## config.mk

```make
export PLATFORM = ihp-sg13g2
export DESIGN_NAME = pipeline_hazard_ctrl
export DESIGN_NICKNAME = d
export VERILOG_FILES = /design/src/rtl/hazard_pkg.sv /design/src/rtl/hazard_wait_timer.sv /design/src/rtl/pipeline_hazard_ctrl.sv
export SDC_FILE = /design/constraint.sdc
export NUM_CORES = 1
export LEC_CHECK = 0
export ABC_AREA = 1
export BUFFER_PORTS_ARGS = -buffer_cell sg13g2_buf_4
export CAP_MARGIN = 20
export CORE_MARGIN = 35
export CORE_UTILIZATION = 35
export CTS_CLUSTER_SIZE = 7
export DETAILED_ROUTE_END_ITERATION = 10
export GPL_ROUTABILITY_DRIVEN = 0
export GPL_TIMING_DRIVEN = 0
export PLACE_DENSITY = 0.72
export SYNTH_ARGS = -nofsm -noshare
export SYNTH_HDL_FRONTEND = slang
export SYNTH_SLANG_ARGS = --single-unit
export TNS_END_PERCENT = 10
```

## constraint.sdc

```tcl
create_clock -name clk_i -period 1.5 [get_ports clk_i]
set_input_delay 0.3 -clock clk_i [delete_from_list [all_inputs] [get_ports clk_i]]
set_output_delay 0.3 -clock clk_i [all_outputs]
set_load 0.02 [all_outputs]
```

## src/rtl/hazard_pkg.sv

```systemverilog
// Shared hazard-control definitions: FSM state encodings, x0 register id,
// and RV32 opcode constants also used by the main decoder.
package hazard_pkg;

  localparam logic [1:0] ST_RUN      = 2'd0;
  localparam logic [1:0] ST_MEM_WAIT = 2'd1;
  localparam logic [1:0] ST_HALT     = 2'd2;

  localparam logic [4:0] REG_X0 = 5'd0;

  localparam logic [6:0] OPC_LOAD   = 7'b0000011;
  localparam logic [6:0] OPC_STORE  = 7'b0100011;
  localparam logic [6:0] OPC_BRANCH = 7'b1100011;
  localparam logic [6:0] OPC_OP     = 7'b0110011;
  localparam logic [6:0] OPC_OP_IMM = 7'b0010011;
  localparam logic [6:0] OPC_JAL    = 7'b1101111;
  localparam logic [6:0] OPC_JALR   = 7'b1100111;
  localparam logic [6:0] OPC_LUI    = 7'b0110111;
  localparam logic [6:0] OPC_AUIPC  = 7'b0010111;

endpackage

```

## src/rtl/hazard_wait_timer.sv

```systemverilog
// Memory-wait timer: loads 1 on the first miss cycle, counts each further
// un-acked wait cycle, saturates at all-ones, flags expiry at MEM_TIMEOUT.
module hazard_wait_timer #(
  parameter int MEM_TIMEOUT = 255,
  parameter int TMR_W       = 8
) (
  input  logic             clk,
  input  logic             rst,
  input  logic             load,
  input  logic             inc,
  output logic [TMR_W-1:0] timer,
  output logic             expire
);

  localparam logic [TMR_W-1:0] TMR_MAX = '1;
  localparam logic [TMR_W-1:0] TMR_LIM = TMR_W'(MEM_TIMEOUT);

  // load / saturating increment
  always_ff @(posedge clk) begin
    if (rst)                         timer <= '0;
    else if (load)                   timer <= TMR_W'(1);
    else if (inc && timer != TMR_MAX) timer <= timer + TMR_W'(1);
  end

  assign expire = (timer == TMR_LIM);

endmodule

```

## src/rtl/pipeline_hazard_ctrl.sv

```systemverilog
// Central stall/flush sequencer for the 5-stage RV32 pipeline.
// Priority each cycle: HALT > memory wait > load-use > taken branch.
// Optional perf counters enabled by defining HAZARD_PERF_CNT_EN.
module pipeline_hazard_ctrl
  import hazard_pkg::*;
#(
  parameter int MEM_TIMEOUT = 255,
  parameter int TMR_W       = 8,
  parameter int PERF_W      = 32
) (
  input  logic              clk_i,
  input  logic              rst_i,
  input  logic [4:0]        id_rs1_i,
  input  logic [4:0]        id_rs2_i,
  input  logic              id_branch_i,
  input  logic              id_reg_equal_i,
  input  logic              ex_memread_i,
  input  logic [4:0]        ex_rd_i,
  input  logic              mem_req_i,
  input  logic              mem_ack_i,
  output logic              pc_write_o,
  output logic              if_id_write_o,
  output logic              if_id_flush_o,
  output logic              id_ex_bubble_o,
  output logic              stall_all_o,
  output logic              mem_err_o,
  output logic [PERF_W-1:0] stall_cnt_o,
  output logic [PERF_W-1:0] flush_cnt_o
);

  logic [1:0]       state, nxt;
  logic             mem_miss, mem_done, lu, taken;
  logic             t_load, t_inc, t_expire, set_err, release_hz;
  logic [TMR_W-1:0] timer;

  assign mem_miss = mem_req_i & ~mem_ack_i;
  // A request dropping mid-wait is illegal; it ends the wait like an ack.
  assign mem_done = mem_ack_i | ~mem_req_i;
  assign lu       = ex_memread_i & (ex_rd_i != REG_X0) &
                    ((ex_rd_i == id_rs1_i) | (ex_rd_i == id_rs2_i));
  assign taken    = id_branch_i & id_reg_equal_i;

  hazard_wait_timer #(.MEM_TIMEOUT(MEM_TIMEOUT), .TMR_W(TMR_W)) u_tmr (
    .clk    (clk_i),
    .rst    (rst_i),
    .load   (t_load),
    .inc    (t_inc),
    .timer  (timer),
    .expire (t_expire)
  );

  // next-state and strobe decode; lower-priority hazards only seen once memory is idle
  always_comb begin
    pc_write_o     = 1'b1;
    if_id_write_o  = 1'b1;
    if_id_flush_o  = 1'b0;
    id_ex_bubble_o = 1'b0;
    stall_all_o    = 1'b0;
    nxt            = state;
    t_load         = 1'b0;
    t_inc          = 1'b0;
    set_err        = 1'b0;
    release_hz     = 1'b0;
    if (rst_i) begin
      pc_write_o     = 1'b0;
      if_id_write_o  = 1'b0;
      id_ex_bubble_o = 1'b1;
    end else begin
      case (state)
        ST_HALT: begin
          stall_all_o    = 1'b1;
          pc_write_o     = 1'b0;
          if_id_write_o  = 1'b0;
          id_ex_bubble_o = 1'b1;
        end
        ST_MEM_WAIT: begin
          if (!mem_done) begin
            stall_all_o   = 1'b1;
            pc_write_o    = 1'b0;
            if_id_write_o = 1'b0;
            t_inc         = 1'b1;
            if (t_expire) begin
              nxt     = ST_HALT;
              set_err = 1'b1;
            end
          end else begin
            nxt        = ST_RUN;
            release_hz = 1'b1;
          end
        end
        default: begin
          if (mem_miss) begin
            stall_all_o   = 1'b1;
            pc_write_o    = 1'b0;
            if_id_write_o = 1'b0;
            nxt           = ST_MEM_WAIT;
            t_load        = 1'b1;
          end else begin
            release_hz = 1'b1;
          end
        end
      endcase
      if (release_hz) begin
        if (lu) begin
          pc_write_o     = 1'b0;
          if_id_write_o  = 1'b0;
          id_ex_bubble_o = 1'b1;
        end else if (taken) begin
          if_id_flush_o  = 1'b1;
        end
      end
    end
  end

  // state register and sticky timeout flag
  always_ff @(posedge clk_i) begin
    if (rst_i) begin
      state     <= ST_RUN;
      mem_err_o <= 1'b0;
    end else begin
      state <= nxt;
      if (set_err) mem_err_o <= 1'b1;
    end
  end

`ifdef HAZARD_PERF_CNT_EN
  // stall / flush event counters, wrap naturally
  always_ff @(posedge clk_i) begin
    if (rst_i) begin
      stall_cnt_o <= '0;
      flush_cnt_o <= '0;
    end else begin
      if (!pc_write_o && state != ST_HALT) stall_cnt_o <= stall_cnt_o + PERF_W'(1);
      if (if_id_flush_o)                    flush_cnt_o <= flush_cnt_o + PERF_W'(1);
    end
  end
`else
  assign stall_cnt_o = '0;
  assign flush_cnt_o = '0;
`endif

endmodule

```

==> results.toml, run 1 <==
[die]
nWellTaps = 0
die_area_um2 = 20700
initial_core_util_pct = 38.1
core_um2 = 5000
fp.dieH_um = 144
io_pins = 92
die_w_um = 144
rows = 18

[clock_tree]
tritoncts = "done"
post_cts_resized = 0
numClockSinks = 11
cts-root-buf = "buf_4"
clk_pin_slew_ns = 0.04
clk_path_buf_depth = 2
numCtsBuffers = 3
worstSkewPairLatency_ns = 0.17
cts_hold_buf = 0
htree_levels = 1
post_cts.repair.setup_buffers = 0

[timing]
grt_setup_unrepaired = "false"
finalMaxSlewViolations = 0
fin_setup_tns_ns = 0
drv_fanout = 0
setup_viol = 0
fin_crit_ns = 1.29
final_hold_viol_count = 0
skew_ns = 0.000762
slew_headroom_pct = 87.0
max_freq_mhz = 775
worst_slew_pin_slew_ns = 0.325
post-route-period-util_pct = 86.0

[power]
switching_share_pct = 25.4
finalPower_uw = 746
p_leak_nw = 144
p_int_uw = 556
pwr-share-comb_pct = 27.8
power.net_switching_uw = 190
peakVddDrop_mv = 2.18
share_seq_of_total_power_pct = 53.9
powerDensity_nw_per_um2 = 260
p_clk_share_pct = 18.3

[yosys]
synth_xor_area_share_pct = 8.40
synth.distinct_cells = 21
synth_comb_area_leader = "buffers and inverters"
ys_seq_area_share_pct = 28.3
synth_flop_cell = "dfrbpq_1"
synth-seq-cells = 11
post-synth-top-count-cell = "buf_1"
syn_area_per_cell_um2 = 10.7
yosys.area.top_type = "dfrbpq_1"
synth_cells = 178
synth-warning-count = 1
syn-cell-area_um2 = 1900
yosys.area_share.simple_pct = 25.2
synthMuxAreaShare_pct = 0
synth_compound_area_share_pct = 7.44
yosysTopAreaCellShare_pct = 28.3
ys_top_cells_by_area = "dfrbpq_1 28%, buf_1 25%, nand2_1 9.2%, xnor2_1 6.1%, nor2_1 5.0%"
ys_top_cells_by_count = "65 x buf_1, 24 x nand2_1, 15 x inv_1"

[global_routing]
antenna_found_initial = 0
grt_start_max_net_pins = 9
grt_overflow = 0
grt_pass1_wl_mm = 8.05
grt_pass1_vias = 1015
grt_use_total_pct = 3.82

[job]
maxCapViolCount = 0

[setup_path]
critPathArrivalTime_ns = 0.99
required_ns = 1.20
end_kind = "output pin"
rrSetupSlack_ns = 0.40
cp-start-kind = "input pin"
crit_fanout = 3
crit_type = "in -> out"

[status]
outcome = "completed"

[final_layout]
drive_gt1_share_pct = 13.5
area_growth_syn_to_layout_pct = 50.7
nets = 305
diodes = 0

[detailed_routing]
dr_wl_metal3_mm = 2.78
metal4_length_um = 9
drc = 0
viasPerCell = 3.45
route.final.wire_length_mm = 5.96
first_iter_violations = 21
drtAntennaViolNets = 0
vias = 973
wl_per_cell_um = 21.1
drt_pass1_iterations = 4
routedLengthmetal2_mm = 3.17

[placement]
place_hpwl_mm = 5.62
numPortBuffers = 26

[min_path]
hp-class = "in -> reg"
[layer usage]
metal,vias to the layer above,track usage [%],part of all wire [%]
Metal1,626,-,-
Metal2,341,8.97,53
Metal3,6,6.55,47
Metal4,0,0,0.15
Metal5,-,0,0
[through the flow]
stage	hold WS [ns]	instances	setup slack, ns	area, um2	utilization (%)
2_1_floorplan	0.265	251	0.334	2430	-
3_3_place_gp	0.278	277	0.193	2810	56.2
3_5_place_dp	0.281	278	0.191	2820	56.4
4_1_cts	0.250	282	0.192	2860	57.3
5_1_grt	0.251	282	0.0644	2860	57.3
6_report	0.253	282	0.210	2860	57.3
[layout by cell type (no fill, tap or decap), drive strengths merged]
master,netlist,routed
nand4,2,2
xnor2,8,8
nor2b,4,4
nor3,2,2
nand2b,3,3
tielo,1,64
dfrbpq,11,11
a21oi,10,10
tiehi,1,11
nand3,5,5
inv,15,16
o21ai,5,5
xor2,3,3
buf,66,96
nor2,14,14
nand2,28,28
[final timing paths]
kind,from,cells past startpoint,end
max,ex_rd_i[3],11,pc_write_o
min,rst_i,2,u_tmr.timer[0]
max reg2reg,u_tmr.timer[0],7,u_tmr.timer[0]
min reg2reg,u_tmr.timer[4],2,u_tmr.timer[4]
[kinds of logic (layout without fill, tap and decap cells)]
family	count (synthesis)	after routing
buffers and inverters	81	112
and+or+nand+nor	58	58
AOI/OAI and AO/OA	15	15
xor gates and xnor gates	11	11
DFF	11	11
other	2	75
[flip-flops by register name (all words and copies together), names as in the netlist]
| name | cells |
|---|---|
| mem_err_o | 1 |
| state | 2 |
| u_tmr.timer | 8 |
[worst max-delay path: stages]
cell,delay [ns]
buf_4,0.07
xnor2_1,0.09
nand2_1,0.06
nor2_1,0.07
nand2_1,0.05
nand2_1,0.05
nand2_1,0.05
nand2_1,0.05
inv_1,0.04
buf_1,0.07
buf_4,0.08
[power groups by stage]
stage / Clock [mW] / Sequential, mW / Combinational [mW]
floorplan: 0 / 0.406 / 0.143
global placement: 0 / 0.407 / 0.191
detailed placement: 0 / 0.407 / 0.193
CTS: 0.143 / 0.402 / 0.193
global route: 0.149 / 0.402 / 0.234
finish: 0.137 / 0.402 / 0.207
[final cells by class]
class / count / area [um2]
plain buffers: 66 / 486
clock buffers: 3 / 43.5
clock inverters: 1 / 5.44
fillers: 307 / 2130
inverters: 15 / 81.6
multi-input cells: 84 / 780
flip-flops and latches: 11 / 539
tie cells: 75 / 544
repair buffers: 27 / 385
Power figures use the tool's default switching activity.
==> run 2, diff against run 1 <==
- SYNTH_HIERARCHICAL: unset -> 1
==> run 2 against run 1 <==
Final area is 0.51% lower. First-iteration DRC count grew to 3.0 times the previous value. Power up 0.99%. Critical path depth unchanged. Utilization is 0.085 points higher. Routed wire length shrank 0.97%. Hold slack better by 0.034 ns. Largest cell class unchanged.
==> results.toml, run 2 <==
[final_layout]
final_common_cell = "buf_1"
regArea_um2 = 539
stdcell_area_um2 = 2850
multi_input_area_um2 = 737
largest_reg_flops = 8
final_util_pct = 57.4
diodes = 0
nets = 303
drive_gt1_share_pct = 15.4
fillers = 299
top_register = "u_tmr/timer"
area_growth_syn_to_layout_pct = 51.1
reg_top3 = "u_tmr/timer x8, state x2, mem_err_o x1"
mostFrequentLayoutCells = "65 x buf_1, 64 x tielo, 30 x buf_4"

[detailed_routing]
route.final.wire_length_mm = 5.90
wl_per_cell_um = 21.1
vias = 997
first_iter_violations = 64
drtAntennaViolNets = 0
drc = 0
viasPerCell = 3.56
drt_pass1_iterations = 4

[setup_path]
crit_type = "in -> out"
cp_slowest_cell = "xnor2_1"
end_kind = "output pin"
cp-start-kind = "input pin"
max_stage_delay_ns = 0.09
crit_fanout = 3
required_ns = 1.20
crit_chain = "buf_4, xnor2_1, nand2_1, nor2_1, nand2_1, nand2_2, nand2_2, nand2_2, inv_1, buf_1, buf_4"
critPathArrivalTime_ns = 0.98
cp_common_cell = "nand2_2"

[placement]
post_dp_cell_area_um2 = 2800
numPortBuffers = 27
place_hpwl_mm = 5.57
pre_cts_ws_ns = 0.212

[timing]
finalMaxSlewViolations = 0
grt_setup_unrepaired = "false"
drv_fanout = 0
fin_crit_ns = 1.28
setup_ws_ns = 0.222
skew_ns = 0.00482
hold_slack_ns = 0.288
max_freq_mhz = 782
setup_viol = 0
slew_headroom_pct = 86.2
worst_slew_pin_slew_ns = 0.347
fin_setup_tns_ns = 0
final_hold_viol_count = 0
post-route-period-util_pct = 85.2

[clock_tree]
htree_levels = 1
clk_path_buf_depth = 2
clk_pin_slew_ns = 0.04
worstSkewPairLatency_ns = 0.17
post_cts_resized = 0
cts_hold_buf = 0
numClockSinks = 11
cts-root-buf = "buf_4"
post_cts.repair.setup_buffers = 0
numCtsBuffers = 3
tritoncts = "done"

[power]
peakVddDrop_mv = 1.44
switching_share_pct = 26.1
p_int_uw = 557
p_clk_share_pct = 18.6
powerDensity_nw_per_um2 = 264
share_seq_of_total_power_pct = 53.4
p_leak_nw = 144
power.net_switching_uw = 197
pwr-share-comb_pct = 28.0

[yosys]
ys_top_cells_by_area = "dfrbpq_1 29%, buf_1 25%, nand2_1 6.2%, inv_1 5.5%, xnor2_1 5.4%"
yosys.area.top_type = "dfrbpq_1"
synth.distinct_cells = 22
syn-cell-area_um2 = 1890
ys_top_cells_by_count = "65 x buf_1, 19 x inv_1, 16 x nand2_1"
synth_flop_cell = "dfrbpq_1"
synth-warning-count = 4
post-synth-top-count-cell = "buf_1"
synth-seq-cells = 11
synth_cells = 177
ys_seq_area_share_pct = 28.6
yosysTopAreaCellShare_pct = 28.6
syn_area_per_cell_um2 = 10.7

[global_routing]
grt_use_total_pct = 3.63
grt_start_max_net_pins = 9
grt_pass1_wl_mm = 7.58
grt_overflow = 0
antenna_found_initial = 0
grt_pass1_vias = 978

[job]
maxCapViolCount = 0

[die]
initial_core_util_pct = 38.0
die_w_um = 143
core_um2 = 4960
rows = 18
io_pins = 92
nWellTaps = 0
fp.dieH_um = 143
die_area_um2 = 20600

[min_path]
hp-class = "in -> reg"

[status]
outcome = "completed"
-- run 2: cell types whose count changed after synthesis, sizes merged --
cell / before / now
buf: 66 / 65
nand2: 28 / 22
tiehi: 1 / 2
a21oi: 10 / 9
inv: 15 / 21
nand3: 5 / 8
nor2: 14 / 15
nand2b: 3 / 1
nand4: 2 / 3
nor2b: 4 / 2
xnor2: 8 / 7
-- run 2: cells by family after synthesis --
group / after synthesis / synth area share (%)
buf+inv: 86 / 31.3
simple gates: 53 / 24.3
xor+xnor: 10 / 7.69
other cells: 3 / 1.15
flops: 11 / 28.6
compound gates: 14 / 7.02
-- run 2: worst max-delay path, delay by kind of cell --
kind	cells	cell delay, ns
XOR/XNOR	1	0.09
buffers and inverters	4	0.25
AND/OR/NAND/NOR	6	0.32
-- run 2: area by class of cell --
class / instances / share of cell area [%]
clock inverters: 1 / 0.191
multi-input cells: 77 / 25.8
tie cells: 75 / 19.1
repair buffers: 27 / 13.7
plain buffers: 65 / 16.5
flip-flops and latches: 11 / 18.9
inverters: 21 / 4.14
clock buffers: 3 / 1.53
-- run 2: path summary, 6_finish.rpt --
| check | startpoint | to | slack, ns | cells after the start |
|---|---|---|---|---|
| max | ex_rd_i[4] | pc_write_o | 0.22 | 11 |
| min | rst_i | u_tmr/timer[0] | 0.29 | 2 |
| max reg2reg | u_tmr/timer[0] | u_tmr/timer[1] | 0.38 | 6 |
| min reg2reg | u_tmr/timer[3] | u_tmr/timer[3] | 0.29 | 2 |
-- run 2: routing by layer --
metal / track usage [%] / vias up / wire length [um]
Metal1: - / 616 / -
Metal4: 0 / 0 / 7
Metal2: 8.16 / 377 / 3000
Metal5: 0 / - / 0
Metal3: 6.52 / 4 / 2900
-- run 2: per-stage QoR --
step	cells	power (mW)
2_1_floorplan	249	0.550
3_3_place_gp	276	0.601
3_5_place_dp	276	0.602
4_1_cts	280	0.742
5_1_grt	280	0.789
6_report	280	0.753
-- run 2: power by group through the flow --
stage	sequential, mW	combinational, mW	clock [mW]
final	0.402	0.211	0.140
after global placement	0.407	0.193	0
after floorplan	0.407	0.143	0
after CTS	0.402	0.195	0.145
after global routing	0.402	0.235	0.152
after detailed placement	0.407	0.195	0
